<file path="config.mk">
export PLATFORM = asap7
export DESIGN_NAME = cmd_frame_ctrl
export DESIGN_NICKNAME = d
export VERILOG_FILES = /design/src/rtl/cmd_frame_pkg.sv /design/src/rtl/cmd_frame_tx_push.sv /design/src/rtl/cmd_frame_ctrl.sv
export SDC_FILE = /design/constraint.sdc
export NUM_CORES = 1
export LEC_CHECK = 0
export CORE_MARGIN = 1
export CORE_UTILIZATION = 60
export CORNER = WC
export CTS_CLUSTER_DIAMETER = 25
export CTS_CLUSTER_SIZE = 16
export DETAILED_ROUTE_END_ITERATION = 10
export DONT_BUFFER_PORTS = 1
export PLACE_DENSITY = 0.78
export SETUP_SLACK_MARGIN = 30.0
export SLEW_MARGIN = 0
export SYNTH_ARGS = -nofsm -noshare
export SYNTH_HDL_FRONTEND = slang
export SYNTH_SLANG_ARGS = --single-unit
</file>
<file path="constraint.sdc">
# times in ps, capacitances in fF
create_clock -name CLK -period 716 [get_ports CLK]
set_clock_uncertainty 5 [all_clocks]
set_input_delay 35.8 -clock CLK [delete_from_list [all_inputs] [get_ports CLK]]
set_output_delay 35.8 -clock CLK [all_outputs]
set_load 2 [all_outputs]
</file>
<file path="src/rtl/cmd_frame_pkg.sv">
// Shared command codes and controller state encoding for the command-frame controller.
package cmd_frame_pkg;

    localparam logic [7:0] CMD_WR     = 8'hAA;   // RF write: AA, addr, data
    localparam logic [7:0] CMD_RD     = 8'hBB;   // RF read: BB, addr
    localparam logic [7:0] CMD_ALU_OP = 8'hCC;   // ALU with operands: CC, opA, opB, fun
    localparam logic [7:0] CMD_ALU    = 8'hDD;   // ALU without operands: DD, fun

    typedef enum logic [3:0] {
        ST_IDLE,
        ST_WR_ADDR,
        ST_WR_DATA,
        ST_RD_ADDR,
        ST_RD_WAIT,
        ST_OPA,
        ST_OPB,
        ST_FUN,
        ST_ALU_WAIT,
        ST_PUSH
    } state_e;

endpackage

</file>
<file path="src/rtl/cmd_frame_tx_push.sv">
// Result serialiser: shifts a captured result out to the TX FIFO one DATA_W beat
// at a time, least-significant first, stalling while the FIFO reports full.
module cmd_frame_tx_push #(
    parameter int DATA_W    = 8,
    parameter int ALU_OUT_W = 16
) (
    input  logic                 clk,
    input  logic                 rst,
    input  logic                 load_i,    // capture data_i this cycle
    input  logic                 single_i,  // with load_i: push one beat instead of NBEATS
    input  logic [ALU_OUT_W-1:0] data_i,
    input  logic                 full_i,
    output logic [DATA_W-1:0]    wr_data_o,
    output logic                 wr_inc_o,
    output logic                 done_o     // last beat is being pushed this cycle
);

    localparam int NBEATS = ALU_OUT_W / DATA_W;
    localparam int CNT_W  = $clog2(NBEATS + 1);

    logic [ALU_OUT_W-1:0] shreg_q, shreg_d, src;
    logic [CNT_W-1:0]     cnt_q, cnt_d, remaining;
    logic [DATA_W-1:0]    wr_data_q, wr_data_d;
    logic                 wr_inc_q, wr_inc_d;
    logic                 fire;

    // The loading cycle may already push its first beat, giving one-cycle latency
    // from the result strobe to the first FIFO write.
    always_comb begin
        src       = load_i ? data_i : shreg_q;
        remaining = load_i ? (single_i ? CNT_W'(1) : CNT_W'(NBEATS)) : cnt_q;
        fire      = (remaining != '0) && !full_i;
        done_o    = fire && (remaining == CNT_W'(1));
        shreg_d   = src;
        cnt_d     = remaining;
        wr_inc_d  = 1'b0;
        wr_data_d = wr_data_q;
        if (fire) begin
            wr_inc_d  = 1'b1;
            wr_data_d = src[DATA_W-1:0];
            shreg_d   = src >> DATA_W;
            cnt_d     = remaining - CNT_W'(1);
        end
    end

    // Shift register, beat counter and registered FIFO strobe.
    always_ff @(posedge clk or posedge rst) begin
        if (rst) begin
            shreg_q   <= '0;
            cnt_q     <= '0;
            wr_data_q <= '0;
            wr_inc_q  <= 1'b0;
        end else begin
            shreg_q   <= shreg_d;
            cnt_q     <= cnt_d;
            wr_data_q <= wr_data_d;
            wr_inc_q  <= wr_inc_d;
        end
    end

    assign wr_data_o = wr_data_q;
    assign wr_inc_o  = wr_inc_q;

endmodule

</file>
<file path="src/rtl/cmd_frame_ctrl.sv">
// Command-frame controller: decodes RX byte frames into register-file writes/reads
// and ALU operations, returns results to the TX FIFO, and flags bad or stalled frames.
module cmd_frame_ctrl
    import cmd_frame_pkg::*;
#(
    parameter int DATA_W    = 8,
    parameter int ADDR_W    = 4,
    parameter int FUN_W     = 4,
    parameter int ALU_OUT_W = 16,
    parameter int TIMEOUT   = 4096,
    parameter int OPA_ADDR  = 0,
    parameter int OPB_ADDR  = 1
) (
    input  logic                 CLK,
    input  logic                 RST,
    input  logic [DATA_W-1:0]    RX_P_DATA,
    input  logic                 RX_D_VLD,
    input  logic [DATA_W-1:0]    RdData,
    input  logic                 RdData_valid,
    input  logic [ALU_OUT_W-1:0] ALU_OUT,
    input  logic                 OUT_valid,
    input  logic                 FIFO_FULL,
    output logic [ADDR_W-1:0]    Address,
    output logic                 WrEN,
    output logic [DATA_W-1:0]    WrData,
    output logic                 RdEN,
    output logic                 ALU_EN,
    output logic [FUN_W-1:0]     ALU_FUN,
    output logic                 CLKG_EN,
    output logic [DATA_W-1:0]    WR_DATA_FIFO,
    output logic                 WR_INC,
    output logic                 FRAME_ERR,
    output logic                 BUSY
);

    localparam int TMO_W = (TIMEOUT > 1) ? $clog2(TIMEOUT) : 1;

    state_e             state_q, state_d;
    logic [TMO_W-1:0]   tmo_q, tmo_d;
    logic               rx_acc, wake, counting, tmo_abort;
    logic               push_load, push_single, push_done;
    logic [ALU_OUT_W-1:0] push_data;

    logic [ADDR_W-1:0]  addr_q, addr_d;
    logic [DATA_W-1:0]  wrdata_q, wrdata_d;
    logic [FUN_W-1:0]   fun_q, fun_d;
    logic               wren_q, wren_d, rden_q, rden_d, aluen_q, aluen_d;
    logic               clkg_q, clkg_d, err_q, err_d, busy_q, busy_d;

    // Per-state event decode: byte acceptance, wake-up event and timeout expiry.
    always_comb begin
        rx_acc   = 1'b0;
        wake     = 1'b0;
        counting = 1'b1;
        unique case (state_q)
            ST_IDLE:     begin rx_acc = RX_D_VLD; counting = 1'b0; end
            ST_RD_WAIT:  wake = RdData_valid;
            ST_ALU_WAIT: wake = OUT_valid;
            ST_PUSH:     counting = 1'b0;
            default:     rx_acc = RX_D_VLD;
        endcase
        if (state_q != ST_IDLE && rx_acc) wake = 1'b1;
        // A wake event in the expiry cycle wins over the timeout.
        tmo_abort = counting && !wake && (TIMEOUT != 0)
                    && (tmo_q == TMO_W'(TIMEOUT - 1));
        push_load   = wake && (state_q == ST_RD_WAIT || state_q == ST_ALU_WAIT);
        push_single = (state_q == ST_RD_WAIT);
        push_data   = push_single ? ALU_OUT_W'(RdData) : ALU_OUT;
    end

    // State register.
    always_ff @(posedge CLK or posedge RST) begin
        if (RST) state_q <= ST_IDLE;
        else     state_q <= state_d;
    end

    // Next-state logic.
    always_comb begin
        state_d = state_q;
        if (tmo_abort) begin
            state_d = ST_IDLE;
        end else begin
            unique case (state_q)
                ST_IDLE: if (rx_acc) begin
                    if (RX_P_DATA == DATA_W'(CMD_WR))          state_d = ST_WR_ADDR;
                    else if (RX_P_DATA == DATA_W'(CMD_RD))     state_d = ST_RD_ADDR;
                    else if (RX_P_DATA == DATA_W'(CMD_ALU_OP)) state_d = ST_OPA;
                    else if (RX_P_DATA == DATA_W'(CMD_ALU))    state_d = ST_FUN;
                end
                ST_WR_ADDR:  if (rx_acc) state_d = ST_WR_DATA;
                ST_WR_DATA:  if (rx_acc) state_d = ST_IDLE;
                ST_RD_ADDR:  if (rx_acc) state_d = ST_RD_WAIT;
                ST_OPA:      if (rx_acc) state_d = ST_OPB;
                ST_OPB:      if (rx_acc) state_d = ST_FUN;
                ST_FUN:      if (rx_acc) state_d = ST_ALU_WAIT;
                // A result that fits in one unstalled beat completes immediately.
                ST_RD_WAIT, ST_ALU_WAIT:
                    if (wake) state_d = push_done ? ST_IDLE : ST_PUSH;
                ST_PUSH:     if (push_done) state_d = ST_IDLE;
                default:     state_d = ST_IDLE;
            endcase
        end
    end

    // Output next-values: latched address/data/function and one-cycle strobes.
    always_comb begin
        addr_d   = addr_q;
        wrdata_d = wrdata_q;
        fun_d    = fun_q;
        wren_d   = 1'b0;
        rden_d   = 1'b0;
        aluen_d  = 1'b0;
        err_d    = tmo_abort;
        if (rx_acc) begin
            unique case (state_q)
                ST_IDLE:    err_d = (state_d == ST_IDLE);
                ST_WR_ADDR: addr_d = RX_P_DATA[ADDR_W-1:0];
                ST_WR_DATA: begin wrdata_d = RX_P_DATA; wren_d = 1'b1; end
                ST_RD_ADDR: begin addr_d = RX_P_DATA[ADDR_W-1:0]; rden_d = 1'b1; end
                ST_OPA: begin
                    addr_d = ADDR_W'(OPA_ADDR); wrdata_d = RX_P_DATA; wren_d = 1'b1;
                end
                ST_OPB: begin
                    addr_d = ADDR_W'(OPB_ADDR); wrdata_d = RX_P_DATA; wren_d = 1'b1;
                end
                ST_FUN:     begin fun_d = RX_P_DATA[FUN_W-1:0]; aluen_d = 1'b1; end
                default:    ;
            endcase
        end
        // Clock gate opens on an ALU command and stays open until the frame ends.
        clkg_d = clkg_q ? (state_d != ST_IDLE)
                        : (state_q == ST_IDLE && rx_acc
                           && (RX_P_DATA == DATA_W'(CMD_ALU_OP)
                               || RX_P_DATA == DATA_W'(CMD_ALU)));
        busy_d = (state_d != ST_IDLE);
    end

    // Timeout counter: cleared on state change or accepted byte, runs in waiting states.
    always_comb begin
        if (state_d != state_q || rx_acc || !counting) tmo_d = '0;
        else                                            tmo_d = tmo_q + TMO_W'(1);
    end

    // Output and counter registers.
    always_ff @(posedge CLK or posedge RST) begin
        if (RST) begin
            tmo_q    <= '0;
            addr_q   <= '0;
            wrdata_q <= '0;
            fun_q    <= '0;
            wren_q   <= 1'b0;
            rden_q   <= 1'b0;
            aluen_q  <= 1'b0;
            clkg_q   <= 1'b0;
            err_q    <= 1'b0;
            busy_q   <= 1'b0;
        end else begin
            tmo_q    <= tmo_d;
            addr_q   <= addr_d;
            wrdata_q <= wrdata_d;
            fun_q    <= fun_d;
            wren_q   <= wren_d;
            rden_q   <= rden_d;
            aluen_q  <= aluen_d;
            clkg_q   <= clkg_d;
            err_q    <= err_d;
            busy_q   <= busy_d;
        end
    end

    cmd_frame_tx_push #(
        .DATA_W    (DATA_W),
        .ALU_OUT_W (ALU_OUT_W)
    ) u_push (
        .clk       (CLK),
        .rst       (RST),
        .load_i    (push_load),
        .single_i  (push_single),
        .data_i    (push_data),
        .full_i    (FIFO_FULL),
        .wr_data_o (WR_DATA_FIFO),
        .wr_inc_o  (WR_INC),
        .done_o    (push_done)
    );

    assign Address   = addr_q;
    assign WrEN      = wren_q;
    assign WrData    = wrdata_q;
    assign RdEN      = rden_q;
    assign ALU_EN    = aluen_q;
    assign ALU_FUN   = fun_q;
    assign CLKG_EN   = clkg_q;
    assign FRAME_ERR = err_q;
    assign BUSY      = busy_q;

endmodule
</file>
==> results of run 1 <==
-- synth_stat cells, drive strengths merged, types with 4 or more instances --
| library cell | instances | area (sq um) |
|---|---|---|
| OR3 | 8 | 0.6998 |
| INV | 58 | 2.552 |
| AO22 | 11 | 1.443 |
| OA211 | 5 | 0.5832 |
| OAI21 | 4 | 0.4666 |
| AND3 | 11 | 0.9769 |
| NAND2 | 21 | 1.895 |
| NOR2 | 5 | 0.4374 |
| OA21 | 24 | 2.449 |
| OR4 | 4 | 0.4082 |
| AND4 | 15 | 1.531 |
| BUF | 17 | 1.400 |
| XOR2 | 6 | 0.9623 |
| AND2 | 38 | 3.324 |
| DFFASRHQN | 65 | 24.64 |
| OR2 | 17 | 1.487 |
| AO21 | 36 | 3.178 |
-- flip-flops by register name (all words and copies together), names as in the netlist, 2 cells and up --
register,count
ALU_FUN,4
Address,4
WrData,8
tmo_q,12
u_push.cnt_q,2
state_q,4
u_push.shreg_q,16
u_push.wr_data_o,8
-- final timing paths --
| path | from | endpoint | slack [ps] |
|---|---|---|---|
| min in group asynchronous | RST | u_push.wr_data_o[2] | 29 |
| worst min-delay path | RX_D_VLD | state_q[3] | 5 |
| worst max register to register | tmo_q[1] | tmo_q[10] | 59 |
| worst min register to register | Address[0] | Address[0] | 80 |
| max in group asynchronous | RST | state_q[0] | 609 |
| worst max-delay path | tmo_q[1] | tmo_q[10] | 59 |
-- through the flow --
stage	power [mW]	hold slack [ps]
2_1_floorplan	0.2782	42.47
3_3_place_gp	0.2854	43.27
3_5_place_dp	0.2872	43.67
4_1_cts	0.3498	2.120
5_1_grt	0.3687	0.06063
6_report	0.3551	5.393
-- layer usage --
metal	up-vias	GRT usage	routed length (microns)
M5	2	0.03398	48
M3	275	0.2096	513
M6	0	0	1
M4	63	0.04658	132
M1	1426	-	-
M2	2030	0.2086	331
M7	-	0	0
-- logic make-up after synthesis --
logic type | synth area share
buffers and inverters | 0.07540
AO/OA/AOI/OAI | 0.2056
AND/OR/NAND/NOR | 0.2204
flip-flops | 0.4702
XOR/XNOR | 0.02755
other | 0.0008347
-- power groups by stage --
stage | sequential [mW] | clock (mW) | combinational, mW
2_1_floorplan | 0.115 | 0 | 0.163
3_3_place_gp | 0.117 | 0 | 0.169
3_5_place_dp | 0.117 | 0 | 0.170
4_1_cts | 0.115 | 0.0539 | 0.181
5_1_grt | 0.116 | 0.0566 | 0.196
6_report | 0.115 | 0.0538 | 0.187
-- cell type report --
class,instances,area (sq um)
Fill cell,436,22.93
Clock buffer,11,1.035
Clock inverter,5,0.4520
Timing Repair Buffer,67,5.030
Tie cell,65,2.843
Inverter,58,2.581
Multi-Input combinational cell,230,23.77
Tap cell,68,1.983
Sequential cell,65,24.64
-- critical path, cell delays in order (launching register included) --
cell and delay (ps):
DFFASRHQNx1 121, OR5x1 98, OR5x1 100, OR3x1 77, OR3x1 52, OA211x2 55, AOI211x1 28, BUFx6f 40
AND4x1 48
-- what timing repair did --
action                                  in CTS  in global routing
endpoints found under the setup margin      10                  1
hold endpoints to repair                    80                  8
hold buffers                                52                  4
pin swaps                                    1                  1
setup buffers                                1                  1
==> results.sh, run 1 <==
export IMPL_status="complete, no violations"
export IMPL_hold_depth=4
export IMPL_n_antenna_cell=0
export IMPL_final_layout_size_suffix_gt1_frac=0.3713
export IMPL_synthCells=371
export IMPL_wirelength_microns=1028
export IMPL_fin_ws_ps=59.45
export IMPL_hold_violations=0
export IMPL_fin_nets=534
export IMPL_pwr_share_comb=0.525
export IMPL_synth_warning_count=1
export IMPL_p_leak_nw=622.7
export IMPL_dp_hpwl_microns=698.7
export IMPL_grt_pass1_vias=3653
export IMPL_worst_slew_pin_slew_ps=227.5
export IMPL_period_share=0.9170
export IMPL_fin_util=0.7310
export IMPL_io_pins=69
export IMPL_grt_pass1_wl_microns=1641
export IMPL_drv_cap=0
export IMPL_ir_drop_mv=2.098
export IMPL_portBuffers=0
export IMPL_dpl_cell_area_sq_um=56.47
export IMPL_area_growth_pct=18.95
export IMPL_core_area_sq_um=85.26
export IMPL_final_cells=569
export IMPL_synth_avg_cell_area_sq_um=0.1412
export IMPL_async_reset_ff_frac=1.000
export IMPL_p_switching_mw=0.1419
export IMPL_rr_worst_depth=8
export IMPL_clock_sinks=65
export IMPL_rows=34
export IMPL_viasPerCell=6.671
export IMPL_grtUsageTotal=0.1015
export IMPL_initial_core_util=0.6146
export IMPL_clk_pin_slew_ps=57
export IMPL_first_pass_iters=6
export IMPL_layout_common_cells="74 x BUFx2, 65 x DFFASRHQNx1, 65 x TIEHIx1"
export IMPL_cts_root_buf="BUFx2"
export IMPL_die_area_sq_um=128.7
export IMPL_synth_cell_types=36
export IMPL_dpl_worst_slack_ps=25.04
export IMPL_fin_area_sq_um=62.33
export IMPL_gr_total_overflow=0
export IMPL_intPower_mw=0.2126
export IMPL_antenna_left=0
export IMPL_cts_buffer_depth=2
export IMPL_synth_ff_type="DFFASRHQNx1"
export IMPL_relSlewSlack=0.2891
export IMPL_crit_path_end_kind="flip-flop"
export IMPL_critPathMaxFanout=12
export IMPL_drc_errors=0
export IMPL_slew_viol_final=0
export IMPL_fmax_ghz=1.523
export IMPL_seq_area_frac_synth=0.4702
export IMPL_swShare=0.3996
export IMPL_cp_arrival_ps=719
export IMPL_dp_cells=495
export IMPL_vias=3796
export IMPL_pwr_share_seq=0.323
export IMPL_die_w_microns=11.35
export IMPL_worstHoldPathType="input port to flip-flop"
export IMPL_cts_buffers=9
export IMPL_power_clock_fraction=0.152
export IMPL_cts_resized=0
export IMPL_die_height_microns=11.35
export IMPL_crit_required_ps=779
export IMPL_power_density_nw_per_um2=5697
export IMPL_rsz0062_at_grt="no"
export IMPL_cts_htree_levels=3
export IMPL_grt_start_max_net_pins=35
export IMPL_layout_commonest_cell="BUFx2"
export IMPL_cts_tree="built"
export IMPL_crit_type="flip-flop to flip-flop"
export IMPL_setup_violations=0
export IMPL_clock_latency_ps=98
export IMPL_drt_initial_drc_count=84
export IMPL_ys_ff_latch=65
export IMPL_post_drt_wl_per_cell_microns=1.807
export IMPL_gp_congestion=0.5782
export IMPL_synth_area_sq_um=52.40
export IMPL_finalSetupTns_ps=0
export IMPL_crit_path_start_kind="flip-flop"
export IMPL_min_period_ps=656.6
(Power assumes the default switching activity.)
==> run 2: changes to the inputs <==
--- a/config.mk
+++ b/config.mk
@@ -17,4 +17,6 @@
 export SLEW_MARGIN = 0
 export SYNTH_ARGS = -nofsm -noshare
 export SYNTH_HDL_FRONTEND = slang
+export SYNTH_HIERARCHICAL = 1
+export SYNTH_MINIMUM_KEEP_SIZE = 0
 export SYNTH_SLANG_ARGS = --single-unit
==> run 2 against run 1 <==
Against the previous run: sequential share of layout area shrank 2.7 points; wire length increased by 14%; register-to-register slack worse by 13 ps; critical path type unchanged; largest cell class is now multi-input gates; final area up 7.2%; die area is 8.0% higher; hold slack lost 1.5 ps.
==> results.sh, run 2 <==
export IMPL_first_pass_iters=4
export IMPL_final_layout_size_suffix_gt1_frac=0.4085
export IMPL_synthCells=417
export IMPL_area_growth_pct=16.26
export IMPL_fin_nets=574
export IMPL_drt_initial_drc_count=107
export IMPL_ff2ff_setup_slack_ps=47
export IMPL_async_reset_ff_frac=1.000
export IMPL_hold_violations=0
export IMPL_antenna_left=0
export IMPL_top_regs="u_push/shreg_q (16), tmo_q (12)"
export IMPL_fin_area_sq_um=66.83
export IMPL_clock_latency_ps=98
export IMPL_crit_path_start_kind="flip-flop"
export IMPL_crit_type="flip-flop to flip-flop"
export IMPL_drv_cap=0
export IMPL_setup_violations=0
export IMPL_layout_commonest_cell="BUFx2"
export IMPL_power_density_nw_per_um2=5701
export IMPL_dp_hpwl_microns=806.4
export IMPL_viasPerCell=6.915
export IMPL_synth_ff_type="DFFASRHQNx1"
export IMPL_post_drt_wl_per_cell_microns=1.912
export IMPL_gr_total_overflow=0
export IMPL_final_cells=611
export IMPL_clk_pin_slew_ps=54
export IMPL_period_share=0.9347
export IMPL_initial_core_util=0.6259
export IMPL_rows=35
export IMPL_crit_path_end_kind="flip-flop"
export IMPL_gp_congestion=0.5437
export IMPL_hold_end="u_push/cnt_q[1]"
export IMPL_dp_cells=533
export IMPL_dpl_cell_area_sq_um=60.64
export IMPL_cts_root_buf="BUFx2"
export IMPL_grt_pass1_vias=3889
export IMPL_fillers=483
export IMPL_synth_avg_cell_area_sq_um=0.1379
export IMPL_rsz0062_at_grt="no"
export IMPL_cp_arrival_ps=734
export IMPL_vias=4225
export IMPL_n_antenna_cell=0
export IMPL_clock_sinks=65
export IMPL_seq_area_frac_synth=0.4286
export IMPL_yosysTopAreaCell="DFFASRHQNx1"
export IMPL_die_height_microns=11.79
export IMPL_power_total_mw=0.3810
export IMPL_top_register="u_push/shreg_q"
export IMPL_worst_slew_pin_slew_ps=261.2
export IMPL_grt_start_max_net_pins=39
export IMPL_wirelength_microns=1168
export IMPL_cts_tree="built"
export IMPL_ir_drop_mv=1.933
export IMPL_whs_ps=3.880
export IMPL_synth_area_leaders="DFFASRHQNx1 43%, NAND2x1 5.0%, AO21x1 4.6%, AND2x2 4.4%, INVx1 4.0%"
export IMPL_portBuffers=0
export IMPL_synth_warning_count=33
export IMPL_core_area_sq_um=91.85
export IMPL_die_w_microns=11.79
export IMPL_finalSetupTns_ps=0
export IMPL_worstHoldPathType="input port to flip-flop"
export IMPL_r2r_end="tmo_q[10]"
export IMPL_ys_ff_latch=65
export IMPL_min_period_ps=669.2
export IMPL_drc_errors=0
export IMPL_fmax_ghz=1.494
export IMPL_slew_viol_final=0
export IMPL_critPathMaxFanout=12
export IMPL_p_leak_nw=669.5
export IMPL_relSlewSlack=0.1838
export IMPL_crit_path_start="tmo_q[2]"
export IMPL_grt_pass1_wl_microns=1827
export IMPL_cts_htree_levels=3
export IMPL_largest_reg_flops=16
export IMPL_crit_required_ps=781
export IMPL_die_area_sq_um=139.0
export IMPL_cts_buffers=9
export IMPL_rr_worst_depth=8
export IMPL_layout_common_cells="82 x BUFx2, 65 x DFFASRHQNx1, 65 x TIEHIx1"
export IMPL_synth_most_common_cell="DFFASRHQNx1"
export IMPL_rr_startpoint="tmo_q[2]"
export IMPL_io_pins=69
export IMPL_synth_area_sq_um=57.49
export IMPL_cts_buffer_depth=2
export IMPL_worstHoldStart="FIFO_FULL"
export IMPL_yosys_top_cells_count="65 x DFFASRHQNx1, 52 x INVx1, 33 x NAND2x1"
export IMPL_status="complete, no violations"
export IMPL_synth_cell_types=43
export IMPL_cts_resized=0
export IMPL_synth_top_area_share=0.4286
export IMPL_grtUsageTotal=0.1025
export IMPL_hold_depth=3
run 2: area by class of cell:
| type | count | area [sq um] | area share |
|---|---|---|---|
| sequential | 65 | 24.64 | 0.3687 |
| inverter | 57 | 2.712 | 0.04058 |
| tie | 65 | 2.843 | 0.04254 |
| multi-input combinational | 262 | 27.41 | 0.4101 |
| timing repair buffer | 76 | 5.701 | 0.08530 |
| clock inverter | 5 | 0.4520 | 0.006763 |
| clock buffer | 11 | 1.035 | 0.01549 |
| tap | 70 | 2.041 | 0.03054 |
run 2: how the worst max path moves through the flow:
stage	endpoint	slack, ps	depth (start not counted)
floorplan	tmo_q[2]	-8	16
global placement	tmo_q[11]	54	8
detailed placement	tmo_q[4]	43	9
CTS	tmo_q[4]	33	9
global route	u_push/wr_data_o[0]	32	11
finish	tmo_q[10]	47	8
run 2: critical path, cell delays in order, from the launching register on:
cell,delay [ps]
DFFASRHQNx1,116
OR4x2,87
OR4x2,87
OR4x1,81
NOR2x2,31
AO22x2,54
AOI21x1,31
XNOR2x2,78
AND5x1,70
run 2: repair_timing:
item,4_1_cts,5_1_grt
endpoints found under the hold margin,106,5
setup endpoints to repair,0,13
hold buffers,47,7
setup buffers,0,7
run 2: cell families after synthesis:
group                  after synthesis  share of synthesized area
other                                2                   0.001522
buffers and inverters               89                    0.09739
XOR/XNOR                            12                    0.03348
flip-flops                          65                     0.4286
AND/OR/NAND/NOR                    158                     0.2683
AO/OA/AOI/OAI                       91                     0.1707
run 2: layer usage:
| layer | GRT usage | wire [microns] | up-vias |
|---|---|---|---|
| M1 | - | - | 1582 |
| M4 | 0.02384 | 113 | 61 |
| M3 | 0.2245 | 628 | 304 |
| M5 | 0.04001 | 56 | 0 |
| M2 | 0.2119 | 369 | 2278 |
| M7 | 0 | 0 | - |
| M6 | 0 | 0 | 0 |
run 2: metrics by stage:
| step | setup slack, ps | util |
|---|---|---|
| floorplan | -8.257 | - |
| global placement | 53.54 | 0.6602 |
| detailed placement | 43.32 | 0.6602 |
| CTS | 32.54 | 0.7137 |
| global route | 31.52 | 0.7276 |
| finish | 46.78 | 0.7276 |
run 2: power by group:
group | internal (mW) | total, mW | switching (mW)
combinational | 0.0903 | 0.198 | 0.107
sequential | 0.114 | 0.129 | 0.0154
clock | 0.0212 | 0.0539 | 0.0327
==> run 3: changes to the inputs <==
--- a/config.mk
+++ b/config.mk
@@ -12,6 +12,7 @@
 export CTS_CLUSTER_SIZE = 16
 export DETAILED_ROUTE_END_ITERATION = 10
 export DONT_BUFFER_PORTS = 1
+export HOLD_SLACK_MARGIN = 10.0
 export PLACE_DENSITY = 0.78
 export SETUP_SLACK_MARGIN = 30.0
 export SLEW_MARGIN = 0
==> run 3 against run 2 <==
Against the previous run: clock power up 0.9%; wire length is 3.5% higher; first-iteration DRC count grew 36%; final cell count grew 1.3%; global-route usage is 0.14 points higher; sequential share of layout area shrank 0.32 points; via count grew 1.7%; non-clock buffer count grew 8; fmax fell by 0.18%; combinational power increased by 2%; sequential power hardly changed.
==> results.sh, run 3 (synthesized netlist as in run 2, its figures left out) <==
export IMPL_status="complete, no violations"
export IMPL_ir_drop_mv=1.971
export IMPL_period_share=0.9364
export IMPL_hold_violations=0
export IMPL_viasPerCell=6.942
export IMPL_cts_htree_levels=3
export IMPL_n_antenna_cell=0
export IMPL_cts_tree="built"
export IMPL_grtUsageTotal=0.1039
export IMPL_dp_hpwl_microns=806.4
export IMPL_die_area_sq_um=139.0
export IMPL_vias=4297
export IMPL_clock_sinks=65
export IMPL_initial_core_util=0.6259
export IMPL_worstHoldPathType="input port to flip-flop"
export IMPL_fin_nets=582
export IMPL_gp_congestion=0.5437
export IMPL_top_regs="u_push/shreg_q (16), tmo_q (12)"
export IMPL_final_layout_size_suffix_gt1_frac=0.4171
export IMPL_setup_violations=0
export IMPL_drc_errors=0
export IMPL_cts_buffers=9
export IMPL_crit_path_end_kind="flip-flop"
export IMPL_slew_viol_final=0
export IMPL_portBuffers=0
export IMPL_clock_latency_ps=98
export IMPL_drt_initial_drc_count=146
export IMPL_post_drt_wl_per_cell_microns=1.953
export IMPL_p_leak_nw=675.0
export IMPL_max_stage_delay_ps=116
export IMPL_rsz0062_at_grt="no"
export IMPL_critPathMaxFanout=12
export IMPL_die_height_microns=11.79
export IMPL_grt_pass1_vias=3972
export IMPL_area_growth_pct=17.27
export IMPL_largest_reg_flops=16
export IMPL_dp_cells=533
export IMPL_worst_slew_pin_slew_ps=257.3
export IMPL_cts_root_buf="BUFx2"
export IMPL_crit_path_start_kind="flip-flop"
export IMPL_crit_type="flip-flop to flip-flop"
export IMPL_die_w_microns=11.79
export IMPL_crit_required_ps=781
export IMPL_fin_ws_ps=45.56
export IMPL_dpl_worst_slack_ps=43.32
export IMPL_cp_cell_sequence="OR4x2 > OR4x2 > OR4x1 > NOR2x2 > AO22x2 > AOI21x1 > XNOR2x2 > AND5x1"
export IMPL_m4_usage=0.02297
export IMPL_layout_commonest_cell="BUFx2"
export IMPL_layout_common_cells="90 x BUFx2, 65 x DFFASRHQNx1, 65 x TIEHIx1"
export IMPL_gr_total_overflow=0
export IMPL_drv_cap=0
export IMPL_clk_pin_slew_ps=55
export IMPL_top_usage_layer="M3"
export IMPL_top_register="u_push/shreg_q"
export IMPL_grt_start_max_net_pins=39
export IMPL_grt_pass1_wl_microns=1854
export IMPL_min_period_ps=670.4
export IMPL_antenna_left=0
export IMPL_power_density_nw_per_um2=5730
export IMPL_rows=35
export IMPL_whs_ps=13.90
export IMPL_fmax_ghz=1.492
export IMPL_io_pins=69
export IMPL_cp_arrival_ps=736
export IMPL_cts_buffer_depth=2
export IMPL_first_pass_iters=4
export IMPL_core_area_sq_um=91.85
export IMPL_use_m3=0.2276
export IMPL_cts_resized=0
export IMPL_cpMostUsedCell="OR4x2"
export IMPL_wirelength_microns=1209
export IMPL_slowest_stage="DFFASRHQNx1"
export IMPL_relSlewSlack=0.1960
export IMPL_m2_usage=0.2146
export IMPL_power_total_mw=0.3863
export IMPL_final_cells=619
==> run 3: through the flow <==
| stage | utilization | area, sq um | setup TNS (ps) |
|---|---|---|---|
| after floorplan | - | 60.68 | -32.56 |
| after global placement | 0.6602 | 60.64 | 0 |
| after detailed placement | 0.6602 | 60.64 | 0 |
| after CTS | 0.7208 | 66.21 | 0 |
| after global routing | 0.7340 | 67.42 | 0 |
| final | 0.7340 | 67.42 | 0 |
==> run 3: power by group <==
group | internal (mW) | switching [mW] | total [mW] | leakage (nW)
clock network | 0.0212 | 0.0331 | 0.0544 | 23.5
registers | 0.114 | 0.0154 | 0.130 | 144
logic | 0.0934 | 0.109 | 0.202 | 507
==> run 3: path summary, 6_finish.rpt <==
path	start	to	slack (ps)	cells after the start
worst max-delay path	tmo_q[2]	tmo_q[10]	46	8
worst min-delay path	FIFO_FULL	u_push/wr_data_o[3]	14	4
worst max register to register	tmo_q[2]	tmo_q[10]	46	8
worst min register to register	u_push/wr_data_o[3]	u_push/wr_data_o[3]	77	1
max in group asynchronous	RST	BUSY	596	4
min in group asynchronous	RST	u_push/shreg_q[1]	22	4
==> run 3: area by class of cell <==
cell class                      count  area [sq um]
Clock inverter                      5        0.4520
Sequential cell                    65         24.64
Timing Repair Buffer               84         6.284
Multi-Input combinational cell    262         27.41
Fill cell                         484         24.44
Clock buffer                       11         1.035
Inverter                           57         2.712
Tie cell                           65         2.843
Tap cell                           70         2.041
==> run 3: metal layers <==
| layer | up-vias | wire length [microns] |
|---|---|---|
| M7 | - | 0 |
| M6 | 0 | 0 |
| M5 | 0 | 55 |
| M4 | 59 | 121 |
| M3 | 316 | 657 |
| M2 | 2324 | 374 |
| M1 | 1598 | - |
==> run 3: worst max-delay path: cells and delay by family, from the launching register on <==
kind,cells,cell delay [ps]
simple gates,5,358
flops,1,116
compound gates,2,84
xor+xnor,1,78
==> run 3: repair_timing <==
item,4_1_cts,5_1_grt
hold endpoints to repair,107,7
setup buffers,0,7
setup endpoints to repair,0,13
hold buffers,56,6
